### src/rtl/io_po_bank.sv
// io_po_bank: multi-channel fabric-to-pad output tile with per-channel mode, scan-chained output flops
// and a complement-checked config pair. Define IO_PO_BANK_PIPE_EN for a second, non-scanned pad stage.
module io_po_bank #(
    parameter int                NUM_CH  = 4,
    parameter logic [NUM_CH-1:0] RST_VAL = '0
) (
    input  logic                  io_po_clk,
    input  logic                  io_po_reset,
    input  logic [NUM_CH-1:0]     io_po_f2a_i,
    input  logic                  io_po_se,
    input  logic                  io_po_sc_in,
    input  logic [2*NUM_CH-1:0]   feedthrough_mem_in,
    input  logic [2*NUM_CH-1:0]   feedthrough_mem_inb,
    output logic [NUM_CH-1:0]     gfpga_pad_poutput_F2A,
    output logic                  io_po_sc_out,
    output logic                  io_po_cfg_err
);

    typedef enum logic [1:0] {
        MODE_BYPASS = 2'b00,
        MODE_REG    = 2'b01,
        MODE_TOGGLE = 2'b10,
        MODE_TIE    = 2'b11
    } mode_e;

    mode_e             mode   [NUM_CH];
    logic [NUM_CH-1:0] fault;
    logic [NUM_CH-1:0] q;
    logic [NUM_CH-1:0] q_next;
    logic [NUM_CH-1:0] stage;

    // A config bit is trusted only when it differs from its complement.
    always_comb begin
        fault = '0;
        for (int i = 0; i < NUM_CH; i++) begin
            mode[i]  = mode_e'({feedthrough_mem_in[2*i+1], feedthrough_mem_in[2*i]});
            fault[i] = (feedthrough_mem_in[2*i]   == feedthrough_mem_inb[2*i]) ||
                       (feedthrough_mem_in[2*i+1] == feedthrough_mem_inb[2*i+1]);
        end
    end

    always_comb begin
        q_next = q;
        if (io_po_se) begin
            q_next[0] = io_po_sc_in;
            for (int i = 1; i < NUM_CH; i++) begin
                q_next[i] = q[i-1];
            end
        end else begin
            for (int i = 0; i < NUM_CH; i++) begin
                case (mode[i])
                    MODE_BYPASS, MODE_REG: q_next[i] = io_po_f2a_i[i];
                    MODE_TOGGLE:           q_next[i] = q[i] ^ io_po_f2a_i[i];
                    default:               q_next[i] = q[i];
                endcase
            end
        end
    end

    always_ff @(posedge io_po_clk or posedge io_po_reset) begin
        if (io_po_reset) begin
            q             <= RST_VAL;
            io_po_cfg_err <= 1'b0;
        end else begin
            q             <= q_next;
            io_po_cfg_err <= io_po_cfg_err | (|fault);
        end
    end

`ifdef IO_PO_BANK_PIPE_EN
    logic [NUM_CH-1:0] p;

    always_ff @(posedge io_po_clk or posedge io_po_reset) begin
        if (io_po_reset) begin
            p <= RST_VAL;
        end else begin
            p <= q;
        end
    end

    assign stage = p;
`else
    assign stage = q;
`endif

    // Fault forcing wins over every mode, including BYPASS.
    always_comb begin
        gfpga_pad_poutput_F2A = '0;
        for (int i = 0; i < NUM_CH; i++) begin
            if (fault[i]) begin
                gfpga_pad_poutput_F2A[i] = RST_VAL[i];
            end else if (mode[i] == MODE_BYPASS) begin
                gfpga_pad_poutput_F2A[i] = io_po_f2a_i[i];
            end else begin
                gfpga_pad_poutput_F2A[i] = stage[i];
            end
        end
    end

    assign io_po_sc_out = q[NUM_CH-1];

endmodule

### config.mk
export PLATFORM = asap7
export DESIGN_NAME = io_po_bank
export DESIGN_NICKNAME = d
export VERILOG_FILES = /design/src/rtl/io_po_bank.sv
export SDC_FILE = /design/constraint.sdc
export NUM_CORES = 1
export LEC_CHECK = 0
export BUFFER_PORTS_ARGS = -buffer_cell BUFx2_ASAP7_75t_R
export CAP_MARGIN = 25
export CORE_ASPECT_RATIO = 0.9
export CORE_UTILIZATION = 42
export CORNER = TC
export DETAILED_ROUTE_END_ITERATION = 16
export GPL_ROUTABILITY_DRIVEN = 0
export HOLD_SLACK_MARGIN = 6.0
export PLACE_DENSITY = 0.86
export SYNTH_ARGS = -nofsm -noshare
export SYNTH_HDL_FRONTEND = slang
export SYNTH_SLANG_ARGS = --single-unit
export TNS_END_PERCENT = 30
### constraint.sdc
# times in ps, capacitances in fF
create_clock -name io_po_clk -period 150 [get_ports io_po_clk]
set_input_delay 7.5 -clock io_po_clk [delete_from_list [all_inputs] [get_ports io_po_clk]]
set_output_delay 7.5 -clock io_po_clk [all_outputs]
set_load 2 [all_outputs]
### asap7_excerpts/config.mk
# From asap7/config.mk (excerpt)
# A value set with ?= is a default, which the design's own settings replace.
export DONT_USE_CELLS          = *x1p*_ASAP7* *xp*_ASAP7*
export DONT_USE_CELLS          += SDF* ICG*
export PLACE_DENSITY ?= 0.60
export MIN_ROUTING_LAYER       ?= M2
export MIN_CLK_ROUTING_LAYER   ?= M4
export MAX_ROUTING_LAYER       ?= M7
### asap7_excerpts/tech.lef
# From asap7/lef/asap7_tech_1x_201209.lef (excerpt)
LAYER M1
  TYPE ROUTING ;
  DIRECTION VERTICAL ;
  PITCH 0.036 ;
  WIDTH 0.018 ;
END M1
LAYER M2
  TYPE ROUTING ;
  DIRECTION HORIZONTAL ;
  WIDTH 0.018 ;
  PITCH 0.045 0.036 ;
END M2
LAYER M3
  TYPE ROUTING ;
  DIRECTION VERTICAL ;
  PITCH 0.036 ;
  WIDTH 0.018 ;
END M3
LAYER M4
  TYPE ROUTING ;
  DIRECTION HORIZONTAL ;
  PITCH 0.048 ;
  WIDTH 0.024 ;
END M4
LAYER M5
  TYPE ROUTING ;
  DIRECTION VERTICAL ;
  PITCH 0.048 ;
  WIDTH 0.024 ;
END M5
LAYER M6
  TYPE ROUTING ;
  DIRECTION HORIZONTAL ;
  PITCH 0.064 ;
  WIDTH 0.032 ;
END M6
LAYER M7
  TYPE ROUTING ;
  DIRECTION VERTICAL ;
  PITCH 0.064 ;
  WIDTH 0.032 ;
  TYPE ROUTING ;
  DIRECTION VERTICAL ;
END M7
# From asap7/lef/asap7sc7p5t_28_R_1x_220121a.lef (excerpt)
SITE asap7sc7p5t
  CLASS CORE ;
  SIZE 0.054 BY 0.270 ;
END asap7sc7p5t
### asap7_excerpts/setRC.tcl
# From asap7/setRC.tcl (excerpt)
# Resistance in kohm and capacitance in fF, per um of wire. Final timing uses extracted values instead.
set_layer_rc -layer M2 -resistance 4.62311E-02 -capacitance 1.84542E-01
set_layer_rc -layer M3 -resistance 3.63251E-02 -capacitance 1.53955E-01
set_layer_rc -layer M4 -resistance 2.03083E-02 -capacitance 1.89434E-01
set_layer_rc -layer M5 -resistance 1.93005E-02 -capacitance 1.71593E-01
set_layer_rc -layer M6 -resistance 1.18619E-02 -capacitance 1.76146E-01
set_layer_rc -layer M7 -resistance 1.25311E-02 -capacitance 1.47030E-01
set_wire_rc -signal -resistance 3.23151E-02 -capacitance 1.73323E-01
set_wire_rc -clock -resistance 5.13971E-02 -capacitance 1.44549E-01
### asap7_excerpts/cells.lib
/* An excerpt, not the whole library; the values are those that the flow read. It holds, for a
   selection of cell families, the type with the most total area after synthesis (run 1). Some cells
   of the worst setup path after layout (run 1) are included. Delay tables are given for some arcs
   of that path. Of an arc's conditions, only those that set its delay on the path are kept. Further
   tables are examples, with their first few index points only. Units and nominal conditions, the
   same in each file, are given once. Other cells, attributes and tables are omitted. */
/* asap7/lib/NLDM/asap7sc7p5t_AO_RVT_TT_nldm_211120.lib.gz */
library (asap7sc7p5t_AO_RVT_TT_nldm_211120) {
  delay_model : table_lookup;
  capacitive_load_unit (1,ff);
  leakage_power_unit : "1pW";
  time_unit : "1ps";
  voltage_unit : "1V";
  nom_temperature : 25;
  nom_voltage : 0.7;
  operating_conditions (PVT_0P7V_25C) {
    process : 1;
    temperature : 25;
    voltage : 0.7;
  }
  cell (AO31x2_ASAP7_75t_R) {
    area : 0.23328;
    leakage_power () {
      value : 216.797;
    }
    pin (Y) {
      direction : output;
      function : "(A1 * A2 * A3) + (B)";
    }
    pin (A1) {
      direction : input;
      capacitance : 1.10756;
    }
    pin (A2) {
      direction : input;
      capacitance : 1.03094;
    }
    pin (A3) {
      direction : input;
      capacitance : 1.02065;
    }
    pin (B) {
      direction : input;
      capacitance : 0.911775;
    }
  }
}
/* asap7/lib/NLDM/asap7sc7p5t_INVBUF_RVT_TT_nldm_220122.lib.gz */
library (asap7sc7p5t_INVBUF_RVT_TT_nldm_211120) {
  lu_table_template (delay_template_7x7_x1) {
    variable_1 : input_net_transition;
    variable_2 : total_output_net_capacitance;
  }
  cell (BUFx3_ASAP7_75t_R) {
    area : 0.08748;
    pin (Y) {
      direction : output;
      function : "A";
      timing () {
        related_pin : "A";
        timing_sense : positive_unate;
        timing_type : combinational;
        cell_rise (delay_template_7x7_x1) {
          index_1 ("5, 10, 20, 40, 80, 160, 320");
          index_2 ("1.44, 2.88, 5.76, 11.52, 23.04, 46.08, 92.16");
          values ( \
            "15.3359, 17.743, 21.9643, 29.8402, 45.2127, 75.7325, 136.685", \
            "17.108, 19.5031, 23.7218, 31.6066, 46.9681, 77.5072, 138.462", \
            "20.3993, 22.7706, 26.961, 34.7612, 50.1283, 80.6707, 141.619", \
            "25.6271, 28.069, 32.3295, 40.228, 55.5787, 85.9752, 146.954", \
            "32.6833, 35.2581, 39.5581, 47.4627, 62.842, 93.3083, 154.336", \
            "41.9449, 44.8229, 49.3642, 57.2867, 72.6131, 103.187, 164.469", \
            "53.6869, 56.99, 62.0785, 70.2437, 85.4655, 115.86, 176.886" \
          );
        }
      }
    }
    pin (A) {
      direction : input;
      capacitance : 0.62959;
    }
  }
}
/* asap7/lib/NLDM/asap7sc7p5t_OA_RVT_TT_nldm_211120.lib.gz */
library (asap7sc7p5t_OA_RVT_TT_nldm_211120) {
  lu_table_template (delay_template_7x7_x1) {
    variable_1 : input_net_transition;
    variable_2 : total_output_net_capacitance;
  }
  cell (OAI21x1_ASAP7_75t_R) {
    area : 0.11664;
    pin (Y) {
      direction : output;
      function : "(!A1 * !A2) + (!B)";
      timing () {
        related_pin : "B";
        timing_sense : negative_unate;
        timing_type : combinational;
        when : "(!A1 * A2)";
        cell_rise (delay_template_7x7_x1) {
          index_1 ("5, 10, 20, 40, 80, 160, 320");
          index_2 ("0.72, 1.44, 2.88, 5.76, 11.52, 23.04, 46.08");
          values ( \
            "5.88369, 7.38164, 10.3578, 16.1743, 27.6714, 50.6539, 96.2304", \
            "7.60253, 9.22537, 12.1412, 17.976, 29.5605, 52.441, 97.9558", \
            "10.0604, 12.2765, 15.8883, 21.7398, 33.3176, 56.1454, 101.611", \
            "13.3827, 16.5399, 21.5145, 29.0774, 40.9278, 63.4128, 109.339", \
            "17.9001, 22.2885, 29.1687, 39.7426, 55.1024, 79.0053, 123.973", \
            "23.9921, 30.0369, 39.4875, 54.3169, 75.889, 107.361, 154.853", \
            "32.6278, 40.5544, 53.4187, 73.6242, 103.975, 147.918, 211.22" \
          );
        }
      }
    }
    pin (A1) {
      direction : input;
      capacitance : 1.1124;
    }
    pin (A2) {
      direction : input;
      capacitance : 0.952497;
    }
    pin (B) {
      direction : input;
      capacitance : 1.25069;
    }
  }
}
/* asap7/lib/NLDM/asap7sc7p5t_SEQ_RVT_TT_nldm_220123.lib */
library (asap7sc7p5t_SEQ_RVT_TT_nldm_220123) {
  lu_table_template (delay_template_7x7) {
    variable_1 : input_net_transition;
    variable_2 : total_output_net_capacitance;
  }
  power_lut_template (passive_power_template_7x1) {
    variable_1 : input_transition_time;
  }
  cell (DFFASRHQNx1_ASAP7_75t_R) {
    area : 0.37908;
    leakage_power () {
      value : 288.555;
    }
    pin (QN) {
      direction : output;
      function : "IQN";
      timing () {
        related_pin : "CLK";
        timing_sense : non_unate;
        timing_type : rising_edge;
        cell_fall (delay_template_7x7) {
          index_1 ("5, 10, 20, 40, 80, 160, 320");
          index_2 ("0.72, 1.44, 2.88, 5.76, 11.52, 23.04, 46.08");
          values ( \
            "52.3163, 58.133, 67.2161, 80.6453, 102.26, 141.037, 216.121", \
            "54.0278, 59.8579, 68.9454, 82.3745, 103.994, 142.767, 217.848", \
            "57.3852, 63.2169, 72.3062, 85.7377, 107.359, 146.133, 221.215", \
            "63.0432, 68.8819, 77.9739, 91.4094, 113.046, 151.79, 226.828", \
            "71.2421, 77.1001, 86.1947, 99.6339, 121.274, 160.028, 235.072", \
            "82.509, 88.3227, 97.4044, 110.844, 132.466, 171.227, 246.26", \
            "97.6352, 103.419, 112.47, 125.896, 147.549, 186.348, 261.403" \
          );
        }
      }
    }
    pin (CLK) {
      direction : input;
      capacitance : 0.462899;
      internal_power () {
        when : "(!D * !RESETN * !SETN * !QN)";
        rise_power (passive_power_template_7x1) {
          index_1 ("5, 10, 20");
          values ( \
            "0.267014, 0.264108, 0.259228" \
          );
        }
      }
    }
    pin (D) {
      direction : input;
      capacitance : 0.561679;
    }
    pin (RESETN) {
      direction : input;
      capacitance : 0.73979;
    }
    pin (SETN) {
      direction : input;
      capacitance : 1.07945;
    }
    ff (IQN,IQNN) {
      clear : "!SETN";
      clocked_on : "CLK";
      next_state : "!D";
      preset : "!RESETN";
    }
  }
}
/* asap7/lib/NLDM/asap7sc7p5t_SIMPLE_RVT_TT_nldm_211120.lib.gz */
library (asap7sc7p5t_SIMPLE_RVT_TT_nldm_211120) {
  cell (XOR2x2_ASAP7_75t_R) {
    area : 0.16038;
    leakage_power () {
      value : 239.295;
    }
    pin (Y) {
      direction : output;
      function : "(A * !B) + (!A * B)";
    }
    pin (A) {
      direction : input;
      capacitance : 0.920837;
    }
    pin (B) {
      direction : input;
      capacitance : 0.972031;
    }
  }
}
Yosys cells after proc, flatten, opt, wreduce, memory -nomap -nowiden
Cells that the tools add are included.
{"block": "classes", "eq_ne": 16, "n_mux": 13, "n_bitwise": 5, "n_reduce_logical": 17}
{"op": "$reduce_bool 3->1", "n": 4}
{"op": "$eq 1x1->1", "n": 8}
{"op": "$eq 2x1->1 const B", "n": 4}
{"op": "$eq 2x2->1 const B", "n": 4}
{"op": "$logic_not 2->1", "n": 4}
{"op": "$mux 1", "n": 8}
{"op": "$pmux 1 s2", "n": 4}
{"op": "$reduce_or 2->1", "n": 4}
{"op": "$logic_or 1x1->1", "n": 4}
{"op": "$mux 4", "n": 1}
{"op": "$reduce_or 4->1", "n": 1}
{"op": "$xor 1x1->1", "n": 4}
{"op": "$or 1x1->1", "n": 1}
{"block": "totals", "regBits": 5, "input_bits": 24, "out_inout_bits": 6, "word_cells": 56}

Logic depth before layout (Yosys ltp)
Gate-level depths: netlist (run 1).
{"block": "depth", "ltp_word": 4, "mapped_depth": 4, "ltp_nobuf": 3}

Least setup slack after synthesis (run 1)
No wires, ideal clock.
{"block": "synth_timing", "kind": "reg2reg", "start": "reg q[3]", "end": "reg q[3]", "setup_time_ps": 28.0, "t_arrival_ps": 122.5, "required_time_ps": 122.0, "setup_slack_ps": -0.5, "stages_incl_launch_ff": 4, "path_buffers": 0, "synth_period_minus_slack_ps": 150.5, "cell_sequence": "DFFASRHQNx1 INVx1 AOI22x1 OAI22x1"}
{"block": "synth_via", "elab_chain_cells": 3}
{"element": "start, declared", "line_no": "28", "text": "logic [NUM_CH-1:0] q;"}
{"element": "start signal, assigned", "line_no": "65", "text": "q <= q_next;"}
{"element": "$xor 1x1->1", "line_no": "53", "text": "MODE_TOGGLE: q_next[i] = q[i] ^ io_po_f2a_i[i];"}
{"element": "$pmux 1 s2", "line_no": "51", "text": "case (mode[i])"}
{"element": "$mux 4", "line_no": "44", "text": "if (io_po_se) begin"}
No other way between the ends.
A chain may end at the register's enable or synchronous reset.

Worst setup path after layout (run 1)
{"block": "layout_timing", "start": "reg q[0]", "end": "out gfpga_pad_poutput_F2A[0]"}
{"block": "layout_via", "elab_chain_cells": 2}
{"element": "$mux 1", "line_no": "92", "text": "end else if (mode[i] == MODE_BYPASS) begin"}
{"element": "$mux 1", "line_no": "90", "text": "if (fault[i]) begin"}
{"element": "end, declared", "line_no": "14", "text": "output logic [NUM_CH-1:0] gfpga_pad_poutput_F2A,"}
No other way between the ends.

Use of the excerpt's cells after synthesis (run 1)
{"cell": "DFFASRHQNx1", "n": 5, "area_um2": 1.895}
{"cell": "XOR2x2", "n": 5, "area_um2": 0.802}
{"cell": "AO31x2", "n": 3, "area_um2": 0.700}
{"cell": "OAI21x1", "n": 4, "area_um2": 0.467}
{"cell": "other types (16)", "n": 46, "area_um2": 4.418}
{"cell": "all cells", "n": 63, "area_um2": 8.281}

Worst setup path after layout (run 1), arc by arc
Loads are pin plus wire capacitance. Wire resistance can move a delay away from a plain table lookup.
{"block": "layout_path_start", "kind": "reg2out", "launch_clk_at_ps": 37.5}
{"cell": "DFFASRHQNx1", "arc": "CLK->QN", "edge_in_out": "rise->fall", "input_wire_delay_ps": 0.0, "in_slew_ps": 14.8, "fanout": 2, "load_fF": 2.40, "cell_delay_ps": 67.4}
{"cell": "OAI21x1", "arc": "B->Y", "edge_in_out": "fall->rise", "input_wire_delay_ps": 0.4, "in_slew_ps": 35.5, "fanout": 1, "load_fF": 0.67, "cell_delay_ps": 12.4}
{"cell": "AND4x1", "arc": "A->Y", "edge_in_out": "rise->rise", "input_wire_delay_ps": 0.1, "in_slew_ps": 17.1, "fanout": 1, "load_fF": 0.78, "cell_delay_ps": 29.7}
{"cell": "BUFx3", "arc": "A->Y", "edge_in_out": "rise->rise", "input_wire_delay_ps": 0.1, "in_slew_ps": 14.9, "fanout": 1, "load_fF": 2.18, "cell_delay_ps": 19.9}
{"block": "layout_capture", "t_arrival_ps": 167.6, "required_time_ps": 142.5, "setup_slack_ps": -25.1}

==> flow_summary.json, run 1 <==
{
  "stdcell_area_sq_um": 12.8,
  "die_x_um": 6.68,
  "yosys_warnings": 1,
  "total_power_w": 0.000184,
  "areaGrowthSynthToFinish_pct": 54.6,
  "clock_skew_ps": 2.76,
  "placed_cell_area_sq_um": 11.4,
  "drv_slew": 0,
  "violations": "setup timing",
  "core_area_sq_um": 18.8,
  "hpwl_um": 158,
  "port_buffers": 29,
  "layout-drive-gt1-share_pct": 59.1,
  "netlist_area_sq_um": 8.28,
  "cpPeakStageDelay_ps": 67,
  "initial_core_util_pct": 44.0,
  "mostFrequentLayoutCells": "32 x BUFx2, 10 x BUFx3, 9 x INVx1",
  "dieArea_sq_um": 41.5,
  "ioPinCount": 30,
  "clkSinkCount": 5,
  "rsz0062_at_grt": "yes",
  "p_int_w": 0.000127,
  "status": "complete, but fails checks",
  "final_common_cell": "BUFx2",
  "comb_power_share_pct": 42.0,
  "syn_inst": 63,
  "netSwitchingFraction_pct": 30.8,
  "syn_avg_cell_area_sq_um": 0.131,
  "crit_slowest_cell": "DFFASRHQNx1",
  "fin_crit_ps": 175,
  "worst_pin_slew_ps": 50.7,
  "crit_type": "flip-flop to primary output",
  "fin_nets": 135,
  "grtUsageTotal_pct": 6.21,
  "crit_arrival_ps": 168,
  "wire_per_inst_um": 1.27,
  "rows": 15,
  "first_global_vias": 807,
  "clk_pin_slew_worst_paths_ps": 15,
  "cts_made_buffers": 3,
  "cp_top_family": "flip-flops",
  "synth_cell_types": 20,
  "fill_cells": 102,
  "fmax_ghz": 5.71,
  "drv_cap": 0,
  "setup_viol": 10,
  "grt-ovfl-total": 0,
  "first_iter_violations": 3,
  "dr.pass1.iters": 2,
  "pwr_density_cell_mw_per_mm2": 14400,
  "p_switching_w": 0.0000566,
  "wl_m4_um": 21,
  "ys_seq_area_share_pct": 22.9,
  "cts_tree": "done",
  "slew_headroom_pct": 84.2,
  "min_period_over_period_pct": 117,
  "hold_viol": 0,
  "cp_max_fo": 2,
  "holdWs_ps": 9.12,
  "cp_cell_sequence": "OAI21x1 -> AND4x1 -> BUFx3",
  "power.static_leakage_nw": 9.34,
  "critPathLaunchType": "flip-flop",
  "grt_pass1_wl_um": 308,
  "cp.buffers_inverters": 1,
  "drc_errors": 0,
  "cts_root_buf": "BUFx2",
  "ys_ff_latch": 5,
  "clk_path_buf_depth": 2,
  "htreeDepth": 1,
  "worstPathRequired_ps": 143,
  "antenna_cells": 0,
  "wl_m2_um": 51,
  "setup_ws_ps": -25.1,
  "utilization_pct": 68.1,
  "clk_latency_ps": 38,
  "vias_per_cell": 5.24,
  "num_vias": 734,
  "grt_max_degree": 7,
  "wl_um": 178,
  "clkPwrFrac_pct": 36.5,
  "hold_path.class": "input pin to async pin",
  "wl_m3_um": 85,
  "vdd_drop_max_v": 0.00580,
  "ant_nets": 0,
  "cp-end-kind": "primary output",
  "p_seq_share_pct": 21.6,
  "die_h_um": 6.21
}
cell type report:
type                       instances  area (sq um)  share of cell area [%]
clock buffer                       4         0.423                    3.30
inverter                          12         0.569                    4.44
multi-input combinational         44          5.69                    44.4
sequential                         5          1.90                    14.8
tap                               30         0.875                    6.83
tie                                5         0.219                    1.71
timing repair buffer              40          3.13                    24.5
synth_stat cells, drive strengths merged:
library cell,n,area (sq um)
OAI22,2,0.292
NAND2,3,0.262
NAND3,1,0.292
AOI22,1,0.146
NOR2,1,0.0875
AO31,3,0.700
AO22,2,0.262
INV,12,0.525
AND2,5,0.437
AND4,6,0.656
BUF,1,0.146
OAI21,4,0.467
OR3,4,0.350
OR4,3,0.306
AO21,1,0.0875
DFFASRHQN,5,1.90
XOR2,8,1.33
TIEHI,1,0.0437
tightest hold or removal path: stages:
cell and delay (ps):
BUFx2 15, BUFx2 17, BUFx2 17, INVx1 21
kinds of logic after synthesis:
kind of cell / Yosys count / share of synthesized area [%]
AOI/OAI and AO/OA: 13 / 23.6
xor gates and xnor gates: 8 / 16.0
buffers and inverters: 13 / 8.10
DFF: 5 / 22.9
other: 1 / 0.528
and+or+nand+nor: 23 / 28.9
per-layer routing:
| layer | up-vias | share of wire [%] | global-route usage [%] |
|---|---|---|---|
| M1 | 303 | - | - |
| M5 | 0 | 11 | 5.30 |
| M4 | 22 | 12 | 2.84 |
| M3 | 49 | 48 | 13.1 |
| M2 | 360 | 29 | 9.35 |
| M6 | 0 | 0 | 0 |
| M7 | - | 0 | 0 |
worst paths after layout:
kind                                         start                        to  slack (ps)  cells after the start
max in group asynchronous              io_po_reset          q[3]$_DFFE_PP0P_         125                      4
setup / recovery                  q[0]$_DFFE_PP0P_  gfpga_pad_poutput_F2A[0]         -25                      3
hold / removal                         io_po_reset          q[0]$_DFFE_PP0P_           9                      4
hold reg to reg            io_po_cfg_err$_DFF_PP0_   io_po_cfg_err$_DFF_PP0_          59                      1
min in group io_po_clk              io_po_f2a_i[2]          q[2]$_DFFE_PP0P_          11                      4
setup reg to reg                  q[0]$_DFFE_PP0P_          q[0]$_DFFE_PP0P_         -15                      4
registers in the layout, summed over array words and instances, names as in the netlist:
name / flops
q: 4
io_po_cfg_err: 1
through the flow:
| step | instances | setup TNS [ps] | setup slack (ps) |
|---|---|---|---|
| 2_1_floorplan | 67 | 0 | 0.350 |
| 3_3_place_gp | 126 | -2.35 | -1.94 |
| 3_5_place_dp | 126 | -9.42 | -4.31 |
| 4_1_cts | 140 | -155 | -26.0 |
| 5_1_grt | 140 | -201 | -30.8 |
| 6_report | 140 | -157 | -25.1 |
power groups by stage:
stage / clock [W] / combinational (W) / sequential [W]
after floorplan: 0 / 0.0000399 / 0.0000417
after global placement: 0 / 0.0000624 / 0.0000420
after detailed placement: 0 / 0.0000637 / 0.0000423
after CTS: 0.0000671 / 0.0000774 / 0.0000395
after global routing: 0.0000693 / 0.0000804 / 0.0000399
final: 0.0000670 / 0.0000771 / 0.0000397
what timing repair did:
item	in CTS	in global routing
endpoints found under the setup margin	9	10
setup buffers	4	0
hold buffers	6	0
hold endpoints to repair	7	0
cloned	0	0
pin swaps	3	0
gates resized for setup	10	0
(Power assumes the default switching activity.)
==> run 2, diff against run 1 <==
Settings changed: CORE_ASPECT_RATIO 0.9 to default, SKIP_CTS_REPAIR_TIMING from default to 1.
==> run 2 against run 1 <==
  * Die area about the same
  * Largest cell class unchanged
  * First-iteration DRC count rose to 7.0 times the previous value
  * The flow still finishes with violations (setup timing)
  * Global-route usage down 0.20 points
  * Highest routed layer unchanged
==> flow_summary.json, run 2 (same netlist as run 1, synthesis figures left out) <==
{
  "clkSinkCount": 5,
  "final_common_cell": "BUFx2",
  "layout-drive-gt1-share_pct": 57.4,
  "cts_made_buffers": 3,
  "largest_reg_flops": 4,
  "rsz0062_at_grt": "yes",
  "setup_viol": 10,
  "first_iter_violations": 21,
  "ant_nets": 0,
  "cp.buffers_inverters": 1,
  "first_global_vias": 799,
  "dieArea_sq_um": 41.5,
  "drv_cap": 0,
  "hpwl_um": 164,
  "wl_um": 190,
  "drv_slew": 0,
  "cp_max_fo": 4,
  "min_period_over_period_pct": 121,
  "critPathLaunchType": "flip-flop",
  "ioPinCount": 30,
  "clk_pin_slew_worst_paths_ps": 14,
  "largest_register": "q",
  "cpPeakStageDelay_ps": 74,
  "port_buffers": 29,
  "htreeDepth": 1,
  "grtUsageTotal_pct": 6.01,
  "wire_per_inst_um": 1.36,
  "die_h_um": 6.44,
  "grt-ovfl-total": 0,
  "crit_arrival_ps": 173,
  "clock_skew_ps": 1.95,
  "crit_slowest_cell": "DFFASRHQNx1",
  "netSwitchingFraction_pct": 34.9,
  "antenna_cells": 0,
  "fmax_ghz": 5.53,
  "dr.pass1.iters": 2,
  "hold_viol": 0,
  "cp_cell_sequence": "OAI21x1 -> AND4x1 -> BUFx3",
  "p_switching_w": 0.0000552,
  "slew_headroom_pct": 84.0,
  "grt_max_degree": 7,
  "mostFrequentLayoutCells": "33 x BUFx2, 11 x INVx1, 9 x BUFx3",
  "die_x_um": 6.44,
  "status": "complete, but fails checks",
  "fin_crit_ps": 181,
  "rows": 16,
  "p_seq_share_pct": 25.7,
  "violations": "setup timing",
  "cts_root_buf": "BUFx2",
  "initial_core_util_pct": 43.8,
  "setup_ws_ps": -30.9,
  "pwr_density_cell_mw_per_mm2": 12700,
  "areaGrowthSynthToFinish_pct": 50.7,
  "fin_nets": 133,
  "wl_m2_um": 63,
  "wl_m4_um": 13,
  "power.static_leakage_nw": 8.77,
  "clk_latency_ps": 37,
  "num_vias": 750,
  "p_int_w": 0.000103,
  "clkPwrFrac_pct": 28.4,
  "crit_type": "flip-flop to primary output",
  "vdd_drop_max_v": 0.00479,
  "grt_pass1_wl_um": 311,
  "place_ws_ps": -5.11,
  "worst_pin_slew_ps": 51.2,
  "cp_top_family": "flip-flops",
  "core_area_sq_um": 18.9,
  "wl_m3_um": 96,
  "drc_errors": 0,
  "cp-end-kind": "primary output",
  "clk_path_buf_depth": 2,
  "final.setup.tns_ps": -149,
  "hold_path.class": "input pin to async pin",
  "cts_tree": "done",
  "largest_registers": "q x4, io_po_cfg_err x1",
  "comb_power_share_pct": 45.9,
  "worstPathRequired_ps": 143,
  "vias_per_cell": 5.36
}
-- run 2: per-stage QoR --
step | total power, W | instances | utilization [%] | area, sq um | hold WS [ps]
2_1_floorplan | 0.0000816 | 67 | - | 8.47 | -2.99
3_3_place_gp | 0.000105 | 128 | 60.6 | 11.5 | 16.6
3_5_place_dp | 0.000106 | 128 | 60.6 | 11.5 | 16.9
4_1_cts | 0.000151 | 132 | 62.2 | 11.8 | -22.9
5_1_grt | 0.000164 | 140 | 66.0 | 12.5 | 10.6
6_report | 0.000158 | 140 | 66.0 | 12.5 | 9.89
-- run 2: routing by layer --
metal	vias to the layer above	global-route usage (%)	share of wire (%)
M1	299	-	-
M2	381	10.9	33
M3	49	12.1	51
M4	21	3.23	6.8
M5	0	3.42	8.9
M6	0	0	0
M7	-	0	0
-- run 2: area by class of cell --
type | count | area (sq um)
clock buffer | 4 | 0.292
fill | 112 | 6.42
inverter | 12 | 0.539
multi-input combinational | 44 | 5.70
sequential | 5 | 1.90
tap | 32 | 0.933
tie | 5 | 0.219
timing repair buffer | 38 | 2.90
-- run 2: power by group through the flow --
stage,Combinational [W],Sequential [W],Clock (W)
finish,0.0000726,0.0000407,0.0000450
global route,0.0000758,0.0000411,0.0000470
CTS,0.0000640,0.0000416,0.0000449
detailed placement,0.0000639,0.0000422,0
global placement,0.0000626,0.0000420,0
floorplan,0.0000399,0.0000417,0
-- run 2: tightest hold or removal path, delay by kind of cell --
| family | cells | cell delay (ps) |
|---|---|---|
| buffers and inverters | 4 | 69 |
-- run 2: final timing paths --
check,from,end,slack (ps),depth (start not counted)
setup / recovery,q[2]$_DFFE_PP0P_,gfpga_pad_poutput_F2A[2],-31,3
hold / removal,io_po_reset,q[0]$_DFFE_PP0P_,10,4
setup reg to reg,q[3]$_DFFE_PP0P_,q[3]$_DFFE_PP0P_,-6,4
hold reg to reg,io_po_cfg_err$_DFF_PP0_,io_po_cfg_err$_DFF_PP0_,61,1
max in group asynchronous,io_po_reset,q[3]$_DFFE_PP0P_,126,4
min in group io_po_clk,io_po_f2a_i[0],q[0]$_DFFE_PP0P_,13,3
==> run 3, diff against run 2 <==
--- a/config.mk
+++ b/config.mk
@@ -9,2 +9,3 @@
 export CAP_MARGIN = 25
+export CORE_MARGIN = 1.5
 export CORE_UTILIZATION = 42
--- a/constraint.sdc
+++ b/constraint.sdc
@@ -4,2 +4,2 @@
 set_output_delay 7.5 -clock io_po_clk [all_outputs]
-set_load 2 [all_outputs]
+set_load 0.5 [all_outputs]
==> run 3 against run 2 <==
  * The flow still finishes with violations (setup timing)
  * Setup slack worse by 9.6 ps
  * Total power is 2.8% lower
  * Sequential power about the same
  * Via count decreased by 0.13%
  * Clock skew down 0.51 ps
  * Critical endpoint is now gfpga_pad_poutput_F2A[0]
  * Die area increased by 33%
==> flow_summary.json, run 3 (same netlist as run 1, synthesis figures left out) <==
{
  "top_usage_layer": "M3",
  "grt_pass1_wl_um": 315,
  "num_vias": 749,
  "fin_crit_ps": 190,
  "min_period_over_period_pct": 127,
  "status": "complete, but fails checks",
  "rsz0062_at_grt": "yes",
  "grt_max_degree": 7,
  "grt_util_m4_pct": 1.81,
  "violations": "setup timing",
  "first_global_vias": 777,
  "wl_um": 200,
  "initial_core_util_pct": 43.3,
  "power.static_leakage_nw": 8.63,
  "areaGrowthSynthToFinish_pct": 49.5,
  "setup_viol": 9,
  "p_int_w": 0.000102,
  "seqCellArea_sq_um": 1.90,
  "drv_cap": 0,
  "comb_power_share_pct": 44.8,
  "use_m2_pct": 7.24,
  "critPathLaunchType": "flip-flop",
  "holdWs_ps": 5.36,
  "hpwl_um": 172,
  "drv_slew": 0,
  "die_h_um": 7.44,
  "fill_cells": 122,
  "largest_register": "q",
  "clkPwrFrac_pct": 28.5,
  "dieArea_sq_um": 55.4,
  "setup_ws_ps": -40.5,
  "layout-drive-gt1-share_pct": 55.1,
  "mostFrequentLayoutCells": "32 x BUFx2, 12 x INVx1, 9 x BUFx3",
  "cts_made_buffers": 3,
  "pwr_density_cell_mw_per_mm2": 12400,
  "clk_latency_ps": 36,
  "grt_use_m3_pct": 9.04,
  "antenna_cells": 0,
  "die_x_um": 7.44,
  "p_seq_share_pct": 26.6,
  "vias_per_cell": 5.39,
  "core_area_sq_um": 19.1,
  "place_ws_ps": -2.46,
  "crit_type": "flip-flop to primary output",
  "netSwitchingFraction_pct": 33.7,
  "worstPathRequired_ps": 143,
  "hold_path.class": "input pin to flip-flop",
  "cp-end-kind": "primary output",
  "ant_nets": 0,
  "fin_nets": 132,
  "multi_input_area_sq_um": 5.69,
  "htreeDepth": 1,
  "clkSinkCount": 5,
  "dr.pass1.iters": 2,
  "first_iter_violations": 5,
  "rows": 16,
  "hold_viol": 0,
  "grt-ovfl-total": 0,
  "cts_tree": "done",
  "grtUsageTotal_pct": 4.32,
  "drc_errors": 0,
  "ioPinCount": 30,
  "worst_pin_slew_ps": 51.1,
  "largest_registers": "q x4, io_po_cfg_err x1",
  "p_switching_w": 0.0000519,
  "slew_headroom_pct": 84.0,
  "final_common_cell": "BUFx2",
  "clk_path_buf_depth": 2,
  "largest_reg_flops": 4,
  "total_power_w": 0.000154,
  "clock_skew_ps": 1.44,
  "wire_per_inst_um": 1.44,
  "utilization_pct": 64.7,
  "port_buffers": 29,
  "vdd_drop_max_v": 0.00380,
  "cts_root_buf": "BUFx2",
  "crit_arrival_ps": 183,
  "cp_max_fo": 3,
  "clk_pin_slew_worst_paths_ps": 13,
  "fmax_ghz": 5.25
}
==> run 3: changes by cell type in the layout (fill, tap and decap cells not counted), sizes merged <==
cell	delta
BUF	-1
==> run 3: worst max-delay path, stage by stage, from the launching register on <==
cell and delay, ps:
DFFASRHQNx1 67, BUFx3 27, OAI21x1 7, AND4x1 29, BUFx3 17
==> run 3: layer usage <==
metal	routed length, um	vias to the layer above
M1	-	296
M5	23	0
M7	0	-
M6	0	0
M3	94	54
M4	17	25
M2	65	374
==> run 3: final cells by class <==
type | instances | share of cell area (%)
tie | 5 | 1.77
clock buffer | 4 | 2.36
inverter | 12 | 4.24
multi-input combinational | 44 | 45.9
sequential | 5 | 15.3
tap | 32 | 7.54
timing repair buffer | 37 | 22.9
==> run 3: per-stage QoR <==
| stage | setup TNS, ps | cell area, sq um | instances |
|---|---|---|---|
| final | -143 | 12.4 | 139 |
| after CTS | -154 | 11.8 | 133 |
| after floorplan | 0 | 8.46 | 67 |
| after global routing | -179 | 12.4 | 139 |
| after global placement | -1.64 | 11.5 | 129 |
| after detailed placement | -5.84 | 11.5 | 129 |
==> run 3: path summary, 6_finish.rpt <==
check	from	endpoint	slack, ps	cells after the start
worst max-delay path	q[0]$_DFFE_PP0P_	gfpga_pad_poutput_F2A[0]	-40	4
worst min-delay path	feedthrough_mem_in[7]	q[3]$_DFFE_PP0P_	5	3
worst max register to register	q[2]$_DFFE_PP0P_	q[2]$_DFFE_PP0P_	-4	3
worst min register to register	io_po_cfg_err$_DFF_PP0_	io_po_cfg_err$_DFF_PP0_	59	1
max in group asynchronous	io_po_reset	q[3]$_DFFE_PP0P_	126	4
min in group asynchronous	io_po_reset	q[1]$_DFFE_PP0P_	12	4
==> run 3: power groups by stage <==
stage / clock (W) / combinational (W) / sequential [W]
2_1_floorplan: 0 / 0.0000376 / 0.0000415
3_3_place_gp: 0 / 0.0000617 / 0.0000417
3_5_place_dp: 0 / 0.0000630 / 0.0000417
5_1_grt: 0.0000451 / 0.0000722 / 0.0000412
6_report: 0.0000439 / 0.0000690 / 0.0000410
4_1_cts: 0.0000442 / 0.0000630 / 0.0000412
